### config.mk
export PLATFORM = ihp-sg13g2
export DESIGN_NAME = aes_inv_key_gen_flat
export DESIGN_NICKNAME = d
export VERILOG_FILES = /design/src/rtl/aes_inv_key_gen_if.sv /design/src/rtl/aes_inv_key_gen.sv /design/src/flat_wrapper.sv
export SDC_FILE = /design/constraint.sdc
export NUM_CORES = 1
export LEC_CHECK = 0
export BUFFER_PORTS_ARGS = -buffer_cell sg13g2_buf_4
export CAP_MARGIN = 20
export CORE_ASPECT_RATIO = 0.75
export CORE_MARGIN = 30
export CORE_UTILIZATION = 45
export CTS_CLUSTER_DIAMETER = 100
export DETAILED_ROUTE_END_ITERATION = 6
export GPL_TIMING_DRIVEN = 0
export MAX_ROUTING_LAYER = Metal4
export PLACE_DENSITY_LB_ADDON = 0.1
export SLEW_MARGIN = 30
export SYNTH_ARGS = -nofsm -noshare
export SYNTH_HDL_FRONTEND = slang
export SYNTH_SLANG_ARGS = --single-unit
### constraint.sdc
create_clock -name clk -period 3.55 [get_ports clk]
set_input_delay 1.065 -clock clk [delete_from_list [all_inputs] [get_ports clk]]
set_output_delay 1.065 -clock clk [all_outputs]
set_load 0.02 [all_outputs]
### src/rtl/aes_inv_key_gen_if.sv
// Handshake and shared S-box bundle for the inverse AES-128 key generator.
// The slave modport is the generator side; the master side is its user.
interface aes_inv_key_gen_if;
    logic         en;
    logic         start;
    logic [127:0] key_i;
    logic         busy;
    logic [127:0] key_o;
    logic         key_vld;
    logic         key_rdy;
    logic [3:0]   rnd_o;
    logic         done;
    logic [31:0]  sub_o;
    logic [31:0]  sub_i;

    modport master (
        output en, start, key_i, key_rdy, sub_i,
        input  busy, key_o, key_vld, rnd_o, done, sub_o
    );

    modport slave (
        input  en, start, key_i, key_rdy, sub_i,
        output busy, key_o, key_vld, rnd_o, done, sub_o
    );
endinterface

### src/rtl/aes_inv_key_gen.sv
// Reverse AES-128 key schedule: streams K9..K0 from K10 via a shared S-box.
// AES_INV_KEY_GEN_FWD_EN: key_i is K0 and a forward pass derives K10 first.
module aes_inv_key_gen #(
    parameter int         NR        = 10,
    parameter logic [7:0] RCON_LAST = 8'h36
) (
    input logic              clk,
    input logic              rst,
    aes_inv_key_gen_if.slave bus
);
    typedef enum logic [1:0] {S_IDLE, S_FWD, S_STEP, S_STREAM} state_t;

    state_t       r_state;
    logic [127:0] r_work;
    logic [127:0] r_key;
    logic [7:0]   r_rcon;
    logic [3:0]   r_rnd;
    logic         r_vld;
    logic         r_done;
`ifdef AES_INV_KEY_GEN_FWD_EN
    logic [3:0]   r_fcnt;
`endif

    logic [127:0] w_src;
    logic [31:0]  w_v3;
    logic [31:0]  w_sub;
    logic [31:0]  w_v0;
    logic [127:0] w_prev;

    function automatic logic [31:0] rotw(input logic [31:0] w);
        return {w[23:0], w[31:24]};
    endfunction

    // Inverse of xtime: undoes the 0x1b reduction when the low bit is set.
    function automatic logic [7:0] rcon_dn(input logic [7:0] rc);
        return rc[0] ? (((rc ^ 8'h1b) >> 1) | 8'h80) : (rc >> 1);
    endfunction

    always_comb begin
        w_src = (r_state == S_STEP) ? r_work : r_key;
        w_v3  = w_src[31:0] ^ w_src[63:32];
        case (r_state)
            S_IDLE:  w_sub = '0;
            S_FWD:   w_sub = rotw(r_work[31:0]);
            default: w_sub = rotw(w_v3);
        endcase
        w_v0   = w_src[127:96] ^ bus.sub_i ^ {r_rcon, 24'h0};
        w_prev = {w_v0,
                  w_src[95:64] ^ w_src[127:96],
                  w_src[63:32] ^ w_src[95:64],
                  w_v3};
    end

`ifdef AES_INV_KEY_GEN_FWD_EN
    logic [31:0] w_f0, w_f1, w_f2, w_f3;

    always_comb begin
        w_f0 = r_work[127:96] ^ bus.sub_i ^ {r_rcon, 24'h0};
        w_f1 = r_work[95:64] ^ w_f0;
        w_f2 = r_work[63:32] ^ w_f1;
        w_f3 = r_work[31:0] ^ w_f2;
    end
`endif

    assign bus.sub_o   = w_sub;
    assign bus.key_o   = r_key;
    assign bus.key_vld = r_vld;
    assign bus.rnd_o   = r_rnd;
    assign bus.done    = r_done;
    assign bus.busy    = (r_state != S_IDLE);

    always_ff @(posedge clk) begin
        if (rst) begin
            r_state <= S_IDLE;
            r_work  <= '0;
            r_key   <= '0;
            r_rcon  <= RCON_LAST;
            r_rnd   <= '0;
            r_vld   <= 1'b0;
            r_done  <= 1'b0;
`ifdef AES_INV_KEY_GEN_FWD_EN
            r_fcnt  <= '0;
`endif
        end else if (bus.en) begin
            r_done <= 1'b0;
            unique case (r_state)
                S_IDLE: begin
                    if (bus.start) begin
                        r_work <= bus.key_i;
`ifdef AES_INV_KEY_GEN_FWD_EN
                        r_rcon  <= 8'h01;
                        r_fcnt  <= '0;
                        r_state <= S_FWD;
`else
                        r_rcon  <= RCON_LAST;
                        r_state <= S_STEP;
`endif
                    end
                end
                S_FWD: begin
`ifdef AES_INV_KEY_GEN_FWD_EN
                    r_work <= {w_f0, w_f1, w_f2, w_f3};
                    r_fcnt <= r_fcnt + 4'd1;
                    if (r_fcnt == 4'(NR - 1)) begin
                        r_rcon  <= RCON_LAST;
                        r_state <= S_STEP;
                    end else begin
                        r_rcon <= {r_rcon[6:0], 1'b0} ^
                                  (r_rcon[7] ? 8'h1b : 8'h00);
                    end
`else
                    r_state <= S_IDLE;
`endif
                end
                S_STEP: begin
                    r_key   <= w_prev;
                    r_rnd   <= 4'(NR - 1);
                    r_vld   <= 1'b1;
                    r_rcon  <= rcon_dn(r_rcon);
                    r_state <= S_STREAM;
                end
                S_STREAM: begin
                    if (bus.key_rdy) begin
                        if (r_rnd == 4'd0) begin
                            r_vld   <= 1'b0;
                            r_done  <= 1'b1;
                            r_state <= S_IDLE;
                        end else begin
                            r_key  <= w_prev;
                            r_rnd  <= r_rnd - 4'd1;
                            r_rcon <= rcon_dn(r_rcon);
                        end
                    end
                end
            endcase
        end
    end
endmodule

### src/flat_wrapper.sv
// flat-port wrapper written by rule: the top's interface ports become plain ports
module aes_inv_key_gen_flat 
#(
    parameter int         NR        = 10,
    parameter logic [7:0] RCON_LAST = 8'h36
)
  (clk, rst, bus_en, bus_start, bus_key_i, bus_key_rdy, bus_sub_i, bus_busy, bus_key_o, bus_key_vld, bus_rnd_o, bus_done, bus_sub_o);
  aes_inv_key_gen_if bus_i ();
  input logic clk;
  input logic rst;
  input wire logic [$bits(bus_i.en)-1:0] bus_en;
  input wire logic [$bits(bus_i.start)-1:0] bus_start;
  input wire logic [$bits(bus_i.key_i)-1:0] bus_key_i;
  input wire logic [$bits(bus_i.key_rdy)-1:0] bus_key_rdy;
  input wire logic [$bits(bus_i.sub_i)-1:0] bus_sub_i;
  output wire logic [$bits(bus_i.busy)-1:0] bus_busy;
  output wire logic [$bits(bus_i.key_o)-1:0] bus_key_o;
  output wire logic [$bits(bus_i.key_vld)-1:0] bus_key_vld;
  output wire logic [$bits(bus_i.rnd_o)-1:0] bus_rnd_o;
  output wire logic [$bits(bus_i.done)-1:0] bus_done;
  output wire logic [$bits(bus_i.sub_o)-1:0] bus_sub_o;
  assign bus_i.en = bus_en;
  assign bus_i.start = bus_start;
  assign bus_i.key_i = bus_key_i;
  assign bus_i.key_rdy = bus_key_rdy;
  assign bus_i.sub_i = bus_sub_i;
  assign bus_busy = bus_i.busy;
  assign bus_key_o = bus_i.key_o;
  assign bus_key_vld = bus_i.key_vld;
  assign bus_rnd_o = bus_i.rnd_o;
  assign bus_done = bus_i.done;
  assign bus_sub_o = bus_i.sub_o;
  aes_inv_key_gen #(.NR(NR), .RCON_LAST(RCON_LAST)) u_core (.clk(clk), .rst(rst), .bus(bus_i));
endmodule
==> impl_metrics.tcl, run 1 <==
set metrics [dict create \
    min-delay-start "u_core.r_work[18]" \
    clkPwrFrac 0.343 \
    syn_area_mm2 0.0310 \
    wl_metal3_mm 47.4 \
    initial_core_util 0.452 \
    dpl_cell_area_mm2 0.0388 \
    synth_top_area_frac 0.430 \
    hpwl_mm 91.5 \
    synth-seq-cells 272 \
    avgSynthCellArea_um2 14.7 \
    setup_tns_ns 0 \
    ir_drop_mv 10.8 \
    netSwitchingPower_mw 1.95 \
    cp.required_ns 2.48 \
    p_comb_frac 0.156 \
    drv_cap 0 \
    clockBufferDepth 3 \
    r2r_slack_ns 1.41 \
    leakagePower_nw 1990 \
    io_pins 332 \
    firstDrtPassIters 5 \
    wl_mm 109 \
    power.internal_mw 6.94 \
    grtUsageTotal 0.184 \
    synth_compound_area_frac 0.196 \
    routabilityCongestion 0.641 \
    htreeDepth 3 \
    ctsResizeCount 0 \
    synthTopCellsByArea "dfrbpq_1, nand2_1, o21ai_1" \
    vias_per_cell 6.16 \
    drive_above_1_share 0.198 \
    cp-startpoint "u_core.r_state[1]" \
    critPathCaptureType "output pin" \
    synth_xor_area_frac 0.0328 \
    dieHeight_um 287 \
    r2r_start "u_core.r_state[1]" \
    drv_fanout 0 \
    worst_clock_skew_ns 0.00546 \
    cts_sinks 272 \
    synth.distinct_cells 33 \
    fin_area_mm2 0.0410 \
    overflow 0 \
    insertion_delay_ns 0.27 \
    period_minus_slack_ns 3.27 \
    rr_endpoint "u_core.bus.key_o[26]" \
    drtIter0Drc 1259 \
    fin_ws_ns 0.282 \
    drv_slew 0 \
    grt_max_degree 9 \
    syn_to_final_growth_pct 32.4 \
    power_frac_seq 0.502 \
    yosys_warnings 1 \
    hold_depth 2 \
    worstSetupPathType "flop to output pin" \
    hp-class "flop to flop" \
    wl_metal4_mm 8.61 \
    yosys.area.top_type "dfrbpq_1" \
    layoutNonFillerInstCount 2907 \
    synth_simple_gate_area_frac 0.242 \
    die_w_um 363 \
    antenna_found_initial 0 \
    arrival_ns 2.20 \
    dp_cells 2858 \
    cts_hold_buf 0 \
    power-per-cell-area_mw_per_mm2 217 \
    yosysMostFrequentCell "nand2_1" \
    critPathLaunchType "flop" \
    final_antenna_net_count 0 \
    core_mm2 0.0686 \
    preCtsSetupSlack_ns 0.442 \
    status "finished clean" \
    setup_viol 0 \
    cts_tree "done" \
    netlist_instances 2111 \
    max_freq_mhz 306 \
    cts_setup_buffers 0 \
    port-buffer-count 329 \
    final_hold_viol_count 0 \
    synthMuxAreaShare 0.000586 \
    worst_pin_slew_ns 0.628 \
    rows 60 \
    nets 3068 \
    grt_pass1_vias 17400 \
    die_area_mm2 0.104 \
    max-slew-margin-rel 0.749 \
    critPathMaxFanout 8 \
    clkTransAtPathRegs_ns 0.03 \
    r2r_cells 12 \
    vias 17900 \
    synth_flop_cell "dfrbpq_1" \
    rsz0062_at_grt "no" \
    hold_path_end "u_core.r_work[18]" \
    grt_pass1_wl_mm 151 \
    switching_share 0.220 \
    seq_area_frac_synth 0.430 \
    numCtsBuffers 43 \
    wl_metal2_mm 53.1 \
    drcViolationCount 0 \
    wl_per_cell_um 37.5 \
    synth_comb_area_leader "simple AND/OR/NAND/NOR gates" \
    fin_crit_sh 0.921 \
    tapCellCount 0 \
    cts_root_buffer "buf_16" \
    synthTopCellsByCount "nand2_1, dfrbpq_1, o21ai_1" \
    antenna_cells 0 \
]
worst max-delay path, cell delays in order, from the launching register on:
cell      delay, ns
dfrbpq_1       0.19
buf_8          0.09
buf_1          0.17
buf_1          0.38
buf_1          0.24
buf_1          0.32
o21ai_1        0.14
o21ai_1        0.22
buf_4          0.18
power groups by stage:
stage | logic, mW | registers [mW] | clock network, mW
after floorplan | 0.703 | 4.51 | 0
after global placement | 1.25 | 4.49 | 0
after detailed placement | 1.36 | 4.50 | 0
after CTS | 1.37 | 4.46 | 3.03
after global routing | 1.49 | 4.48 | 3.15
final | 1.39 | 4.46 | 3.05
state kept, by name, summed over array words and instances (netlist names):
name	flops
u_core.r_work	128
u_core.bus.key_vld	1
u_core.r_rcon	8
u_core.bus.done	1
u_core.r_state	2
u_core.bus.rnd_o	4
u_core.bus.key_o	128
through the flow:
step / power, mW / hold WS [ns] / util
floorplan: 5.21 / 0.298 / -
global placement: 5.74 / 0.311 / 0.550
detailed placement: 5.86 / 0.314 / 0.566
CTS: 8.86 / 0.321 / 0.598
global route: 9.11 / 0.339 / 0.598
finish: 8.90 / 0.322 / 0.598
final cells by class:
type | instances | area, um2
flip-flops and latches | 272 | 13300
clock buffers | 49 | 2220
inverters | 66 | 359
fillers | 3753 | 27600
multi-input cells | 1537 | 14600
repair buffers | 476 | 5840
plain buffers | 235 | 2670
tie cells | 272 | 1970
worst max path at each step:
stage	end	slack (ns)	cells past startpoint
6_report	bus_sub_o[13]	0.28	8
5_1_grt	bus_sub_o[12]	0.22	8
4_1_cts	bus_sub_o[13]	0.31	8
3_5_place_dp	u_core.r_work[63]	0.44	10
3_3_place_gp	bus_sub_o[13]	0.97	6
2_1_floorplan	u_core.bus.key_o[126]	1.56	10
kinds of logic after synthesis:
family                    Yosys count
xor gates and xnor gates           70
muxes                               1
buffers and inverters             301
other                               1
AOI/OAI and AO/OA                 611
and+or+nand+nor                   855
DFF                               272
cell usage in the layout (no fill, tap or decap):
cell and count:
inv_1 66, nand3_1 8, buf_4 345, nor2_1 99, nand2b_1 73, mux2_1 1, a22oi_1 76, nor4_2 1
buf_16 58, buf_8 24, buf_2 61, nand2_1 372, xor2_1 68, nor3_1 7, nor2b_1 49, dfrbpq_1 272
buf_1 272, a21oi_2 62, a21o_1 5, a221oi_1 8, and2_1 47, and3_1 45, or3_1 1, tiehi 272
nand2_2 21, nor2_2 1, o21ai_1 238, nand4_1 49, nand3b_1 75, or2_1 4, nor3_2 3, xnor2_1 2
a21oi_1 222
layer usage:
layer,part of all wire,global-route usage,vias to the layer above
Metal5,0,-,-
Metal2,0.49,0.318,8409
Metal4,0.079,0.0185,0
Metal1,-,-,8635
Metal3,0.43,0.207,873
Note: power is estimated with default switching activity, not from simulation.
==> inputs of run 2 (changes only) <==
CAP_MARGIN = unset   (was 20)
PLACE_DENSITY = 0.65   (was unset)
PLACE_DENSITY_LB_ADDON = unset   (was 0.1)
==> run 2 against run 1 <==
Compared with the run above: combinational power about the same; utilization unchanged; largest cell class unchanged; total power decreased by 0.11%; sequential power about the same; critical path depth unchanged; sequential cell count unchanged.
==> impl_metrics.tcl, run 2 (synthesis gave the netlist of run 1 again) <==
set metrics [dict create \
    status "finished clean" \
    clockBufferDepth 3 \
    syn_to_final_growth_pct 32.4 \
    grt_pass1_wl_mm 151 \
    drv_cap 0 \
    hp-class "flop to flop" \
    cp.required_ns 2.48 \
    critPathCaptureType "output pin" \
    fin_area_mm2 0.0410 \
    die_w_um 363 \
    antenna_cells 0 \
    grt_pass1_vias 17600 \
    nets 3068 \
    antenna_found_initial 0 \
    tapCellCount 0 \
    vias_per_cell 6.21 \
    routabilityCongestion 0.644 \
    wl_per_cell_um 37.4 \
    hpwl_mm 91.0 \
    multi_input_area_mm2 0.0146 \
    finalPower_mw 8.89 \
    firstDrtPassIters 5 \
    mostFrequentLayoutCells "nand2_1, buf_4, buf_1, dfrbpq_1, tiehi" \
    setup_viol 0 \
    dieHeight_um 287 \
    fillers 3728 \
    dp_cells 2858 \
    period_minus_slack_ns 3.23 \
    crit_family "buffers and inverters" \
    drv_slew 0 \
    overflow 0 \
    drive_above_1_share 0.198 \
    cts_hold_buf 0 \
    clkTransAtPathRegs_ns 0.03 \
    initial_core_util 0.452 \
    htreeDepth 3 \
    wl_mm 109 \
    dpl_cell_area_mm2 0.0388 \
    crit_buf_inv 6 \
    worst_clock_skew_ns 0.00524 \
    final-seq-area_mm2 0.0133 \
    slowest_stage "buf_1" \
    die_area_mm2 0.104 \
    cts_tree "done" \
    insertion_delay_ns 0.27 \
    critPathMaxFanout 8 \
    path_common_cell "buf_1" \
    setup_tns_ns 0 \
    grtUsageTotal 0.183 \
    core_mm2 0.0686 \
    max_freq_mhz 310 \
    fin_crit_sh 0.909 \
    final_hold_viol_count 0 \
    layoutNonFillerInstCount 2907 \
    leakagePower_nw 1990 \
    final_antenna_net_count 0 \
    numCtsBuffers 43 \
    critPathLaunchType "flop" \
    io_pins 332 \
    rsz0062_at_grt "no" \
    final_common_cell "nand2_1" \
    drv_fanout 0 \
    port-buffer-count 329 \
    max-slew-margin-rel 0.713 \
    arrival_ns 2.16 \
    worstSetupPathType "flop to output pin" \
    cts_root_buffer "buf_16" \
    rows 60 \
    worst_pin_slew_ns 0.719 \
    grt_max_degree 9 \
    ctsResizeCount 0 \
    cp_cell_sequence "buf_8 -> buf_1 -> buf_1 -> buf_1 -> buf_1 -> o21ai_1 -> o21ai_1 -> buf_4" \
    cts_sinks 272 \
    ir_drop_mv 10.0 \
    vias 18000 \
    critPathMaxStageDelay_ns 0.40 \
    drtIter0Drc 1249 \
    drcViolationCount 0 \
    power-per-cell-area_mw_per_mm2 217 \
    cts_setup_buffers 0 \
]
==> run 2: cell counts in the layout (fill, tap and decap cells not counted) <==
Identical to the previous run, type by type.
==> run 2: worst paths after layout <==
kind	from	to	slack, ns	cells past startpoint
setup / recovery	u_core.r_state[1]	bus_sub_o[13]	0.32	8
hold / removal	u_core.r_work[24]	u_core.r_work[24]	0.32	2
setup reg to reg	u_core.r_state[1]	u_core.bus.key_o[42]	1.39	12
hold reg to reg	u_core.r_work[24]	u_core.r_work[24]	0.32	2
==> run 2: power by group <==
| part | switching (mW) | internal, mW |
|---|---|---|
| registers | 0.104 | 4.36 |
| logic | 0.808 | 0.572 |
| clock network | 1.03 | 2.01 |
| total | 1.94 | 6.94 |
==> run 2: cell type report <==
class | instances | area share
tie | 272 | 0.0481
clock buffer | 49 | 0.0542
buffer | 235 | 0.0650
inverter | 66 | 0.00876
timing repair buffer | 476 | 0.142
multi-input combinational | 1537 | 0.356
sequential | 272 | 0.325
==> run 2: tightest hold or removal path: stages (launching register included) <==
cell and delay (ns):
dfrbpq_1 0.19, nand2_1 0.04, a21oi_1 0.05
==> run 2: metal layers <==
metal / vias up / wire (um) / track usage
Metal5: - / 0 / -
Metal4: 0 / 8120 / 0.0116
Metal3: 955 / 48100 / 0.212
Metal1: 8648 / - / -
Metal2: 8446 / 52500 / 0.316
==> run 2: through the flow <==
| stage | hold WS, ns | utilization | setup WS, ns |
|---|---|---|---|
| 4_1_cts | 0.324 | 0.598 | 0.306 |
| 5_1_grt | 0.343 | 0.598 | 0.207 |
| 2_1_floorplan | 0.298 | - | 1.56 |
| 3_5_place_dp | 0.317 | 0.566 | 0.364 |
| 3_3_place_gp | 0.311 | 0.550 | 0.928 |
| 6_report | 0.322 | 0.598 | 0.321 |
==> inputs of run 3 (changes only) <==
CORE_MARGIN = 24   (was 30)
GPL_TIMING_DRIVEN = 1   (was 0)
==> run 3 against run 2 <==
Compared with the run above: global-route usage down 3.4 points; highest routed layer unchanged; critical path depth fell by 2; via count down 10%.
==> impl_metrics.tcl, run 3 (synthesis gave the netlist of run 1 again) <==
set metrics [dict create \
    status "finished clean" \
    max-slew-margin-rel 0.823 \
    insertion_delay_ns 0.27 \
    grtUsageTotal 0.149 \
    wl_per_cell_um 29.7 \
    die_area_mm2 0.0966 \
    slowest_stage "nor2b_1" \
    vias_per_cell 5.87 \
    antenna_cells 0 \
    htreeDepth 3 \
    ctsResizeCount 0 \
    leakagePower_nw 2010 \
    setup_tns_ns 0 \
    period_minus_slack_ns 2.84 \
    cts_root_buffer "buf_16" \
    numCtsBuffers 43 \
    setup_viol 0 \
    max_freq_mhz 352 \
    hp-class "flop to flop" \
    drive_above_1_share 0.174 \
    dpl_cell_area_mm2 0.0368 \
    clkTransAtPathRegs_ns 0.03 \
    fillers 3760 \
    fin_crit_sh 0.800 \
    worstSetupPathType "flop to output pin" \
    worst_pin_slew_ns 0.444 \
    cp.required_ns 2.48 \
    power-per-cell-area_mw_per_mm2 220 \
    io_pins 332 \
    die_w_um 351 \
    whs_ns 0.321 \
    path_common_cell "buf_1" \
    final-seq-area_mm2 0.0133 \
    rsz0062_at_grt "no" \
    cts_sinks 272 \
    mostFrequentLayoutCells "nand2_1, buf_4, dfrbpq_1, tiehi, o21ai_1" \
    ir_drop_mv 6.41 \
    vias 16200 \
    critPathCaptureType "output pin" \
    multi_input_area_mm2 0.0146 \
    drtIter0Drc 817 \
    critPathLaunchType "flop" \
    critPathMaxStageDelay_ns 0.35 \
    cts_hold_buf 0 \
    final_common_cell "nand2_1" \
    drv_slew 0 \
    drv_fanout 0 \
    cts_setup_buffers 0 \
    rows 59 \
    worst_clock_skew_ns 0.00495 \
    grt_max_degree 9 \
    hpwl_mm 66.3 \
    cts_tree "done" \
    antenna_found_initial 0 \
    dieHeight_um 275 \
    crit_buf_inv 3 \
    crit_family "buffers and inverters" \
    firstDrtPassIters 5 \
    initial_core_util 0.459 \
    wl_mm 81.9 \
    drcViolationCount 0 \
    cp_cell_sequence "nor2b_1 -> buf_1 -> buf_1 -> nand2_1 -> o21ai_1 -> buf_4" \
    grt_pass1_vias 16300 \
    critPathMaxFanout 8 \
    fin_area_mm2 0.0390 \
    clockBufferDepth 3 \
    final_hold_viol_count 0 \
    drv_cap 0 \
    arrival_ns 1.77 \
    finalPower_mw 8.60 \
    routabilityCongestion 0.696 \
    port-buffer-count 331 \
    final_antenna_net_count 0 \
    tapCellCount 0 \
    final_core_util 0.578 \
    syn_to_final_growth_pct 25.9 \
    overflow 0 \
    nets 2918 \
    grt_pass1_wl_mm 122 \
    core_mm2 0.0675 \
]
[run 3: worst register-to-register path, stage delays in order (launching register included)]
cell and delay (ns):
dfrbpq_1 0.30, buf_1 0.21, buf_1 0.17, buf_1 0.16, a21oi_2 0.25, buf_1 0.29, buf_1 0.29, buf_1 0.24
nand4_1 0.16, o21ai_1 0.07, a21oi_1 0.07
[run 3: path summary, 6_finish.rpt]
kind	from	endpoint	slack, ns	depth (start not counted)
max	u_core.r_state[0]	bus_sub_o[15]	0.71	6
max reg2reg	u_core.r_state[0]	u_core.bus.key_o[70]	1.22	10
min reg2reg	u_core.r_work[11]	u_core.r_work[11]	0.32	2
min	u_core.r_work[11]	u_core.r_work[11]	0.32	2
[run 3: metrics by stage]
step	worst slack [ns]	cells
after global routing	0.492	2757
after floorplan	1.56	2382
after CTS	0.621	2757
after detailed placement	0.951	2708
final	0.711	2757
after global placement	1.03	2708
[run 3: routing by layer]
layer   vias to the layer above  track usage  routed length (um)
Metal1                     8323            -                   -
Metal2                     7455        0.249               40000
Metal3                      407        0.187               39300
Metal4                        0      0.00152                2530
Metal5                        -            -                   0
[run 3: final cells by class]
class / count / area share
tie cells: 272 / 0.0506
repair buffers: 561 / 0.167
clock buffers: 49 / 0.0570
flip-flops and latches: 272 / 0.342
inverters: 66 / 0.00921
multi-input cells: 1537 / 0.375
[run 3: power breakdown]
group / internal [mW] / switching [mW]
logic: 0.473 / 0.610
clock network: 2.01 / 0.997
registers: 4.36 / 0.148
total: 6.84 / 1.75
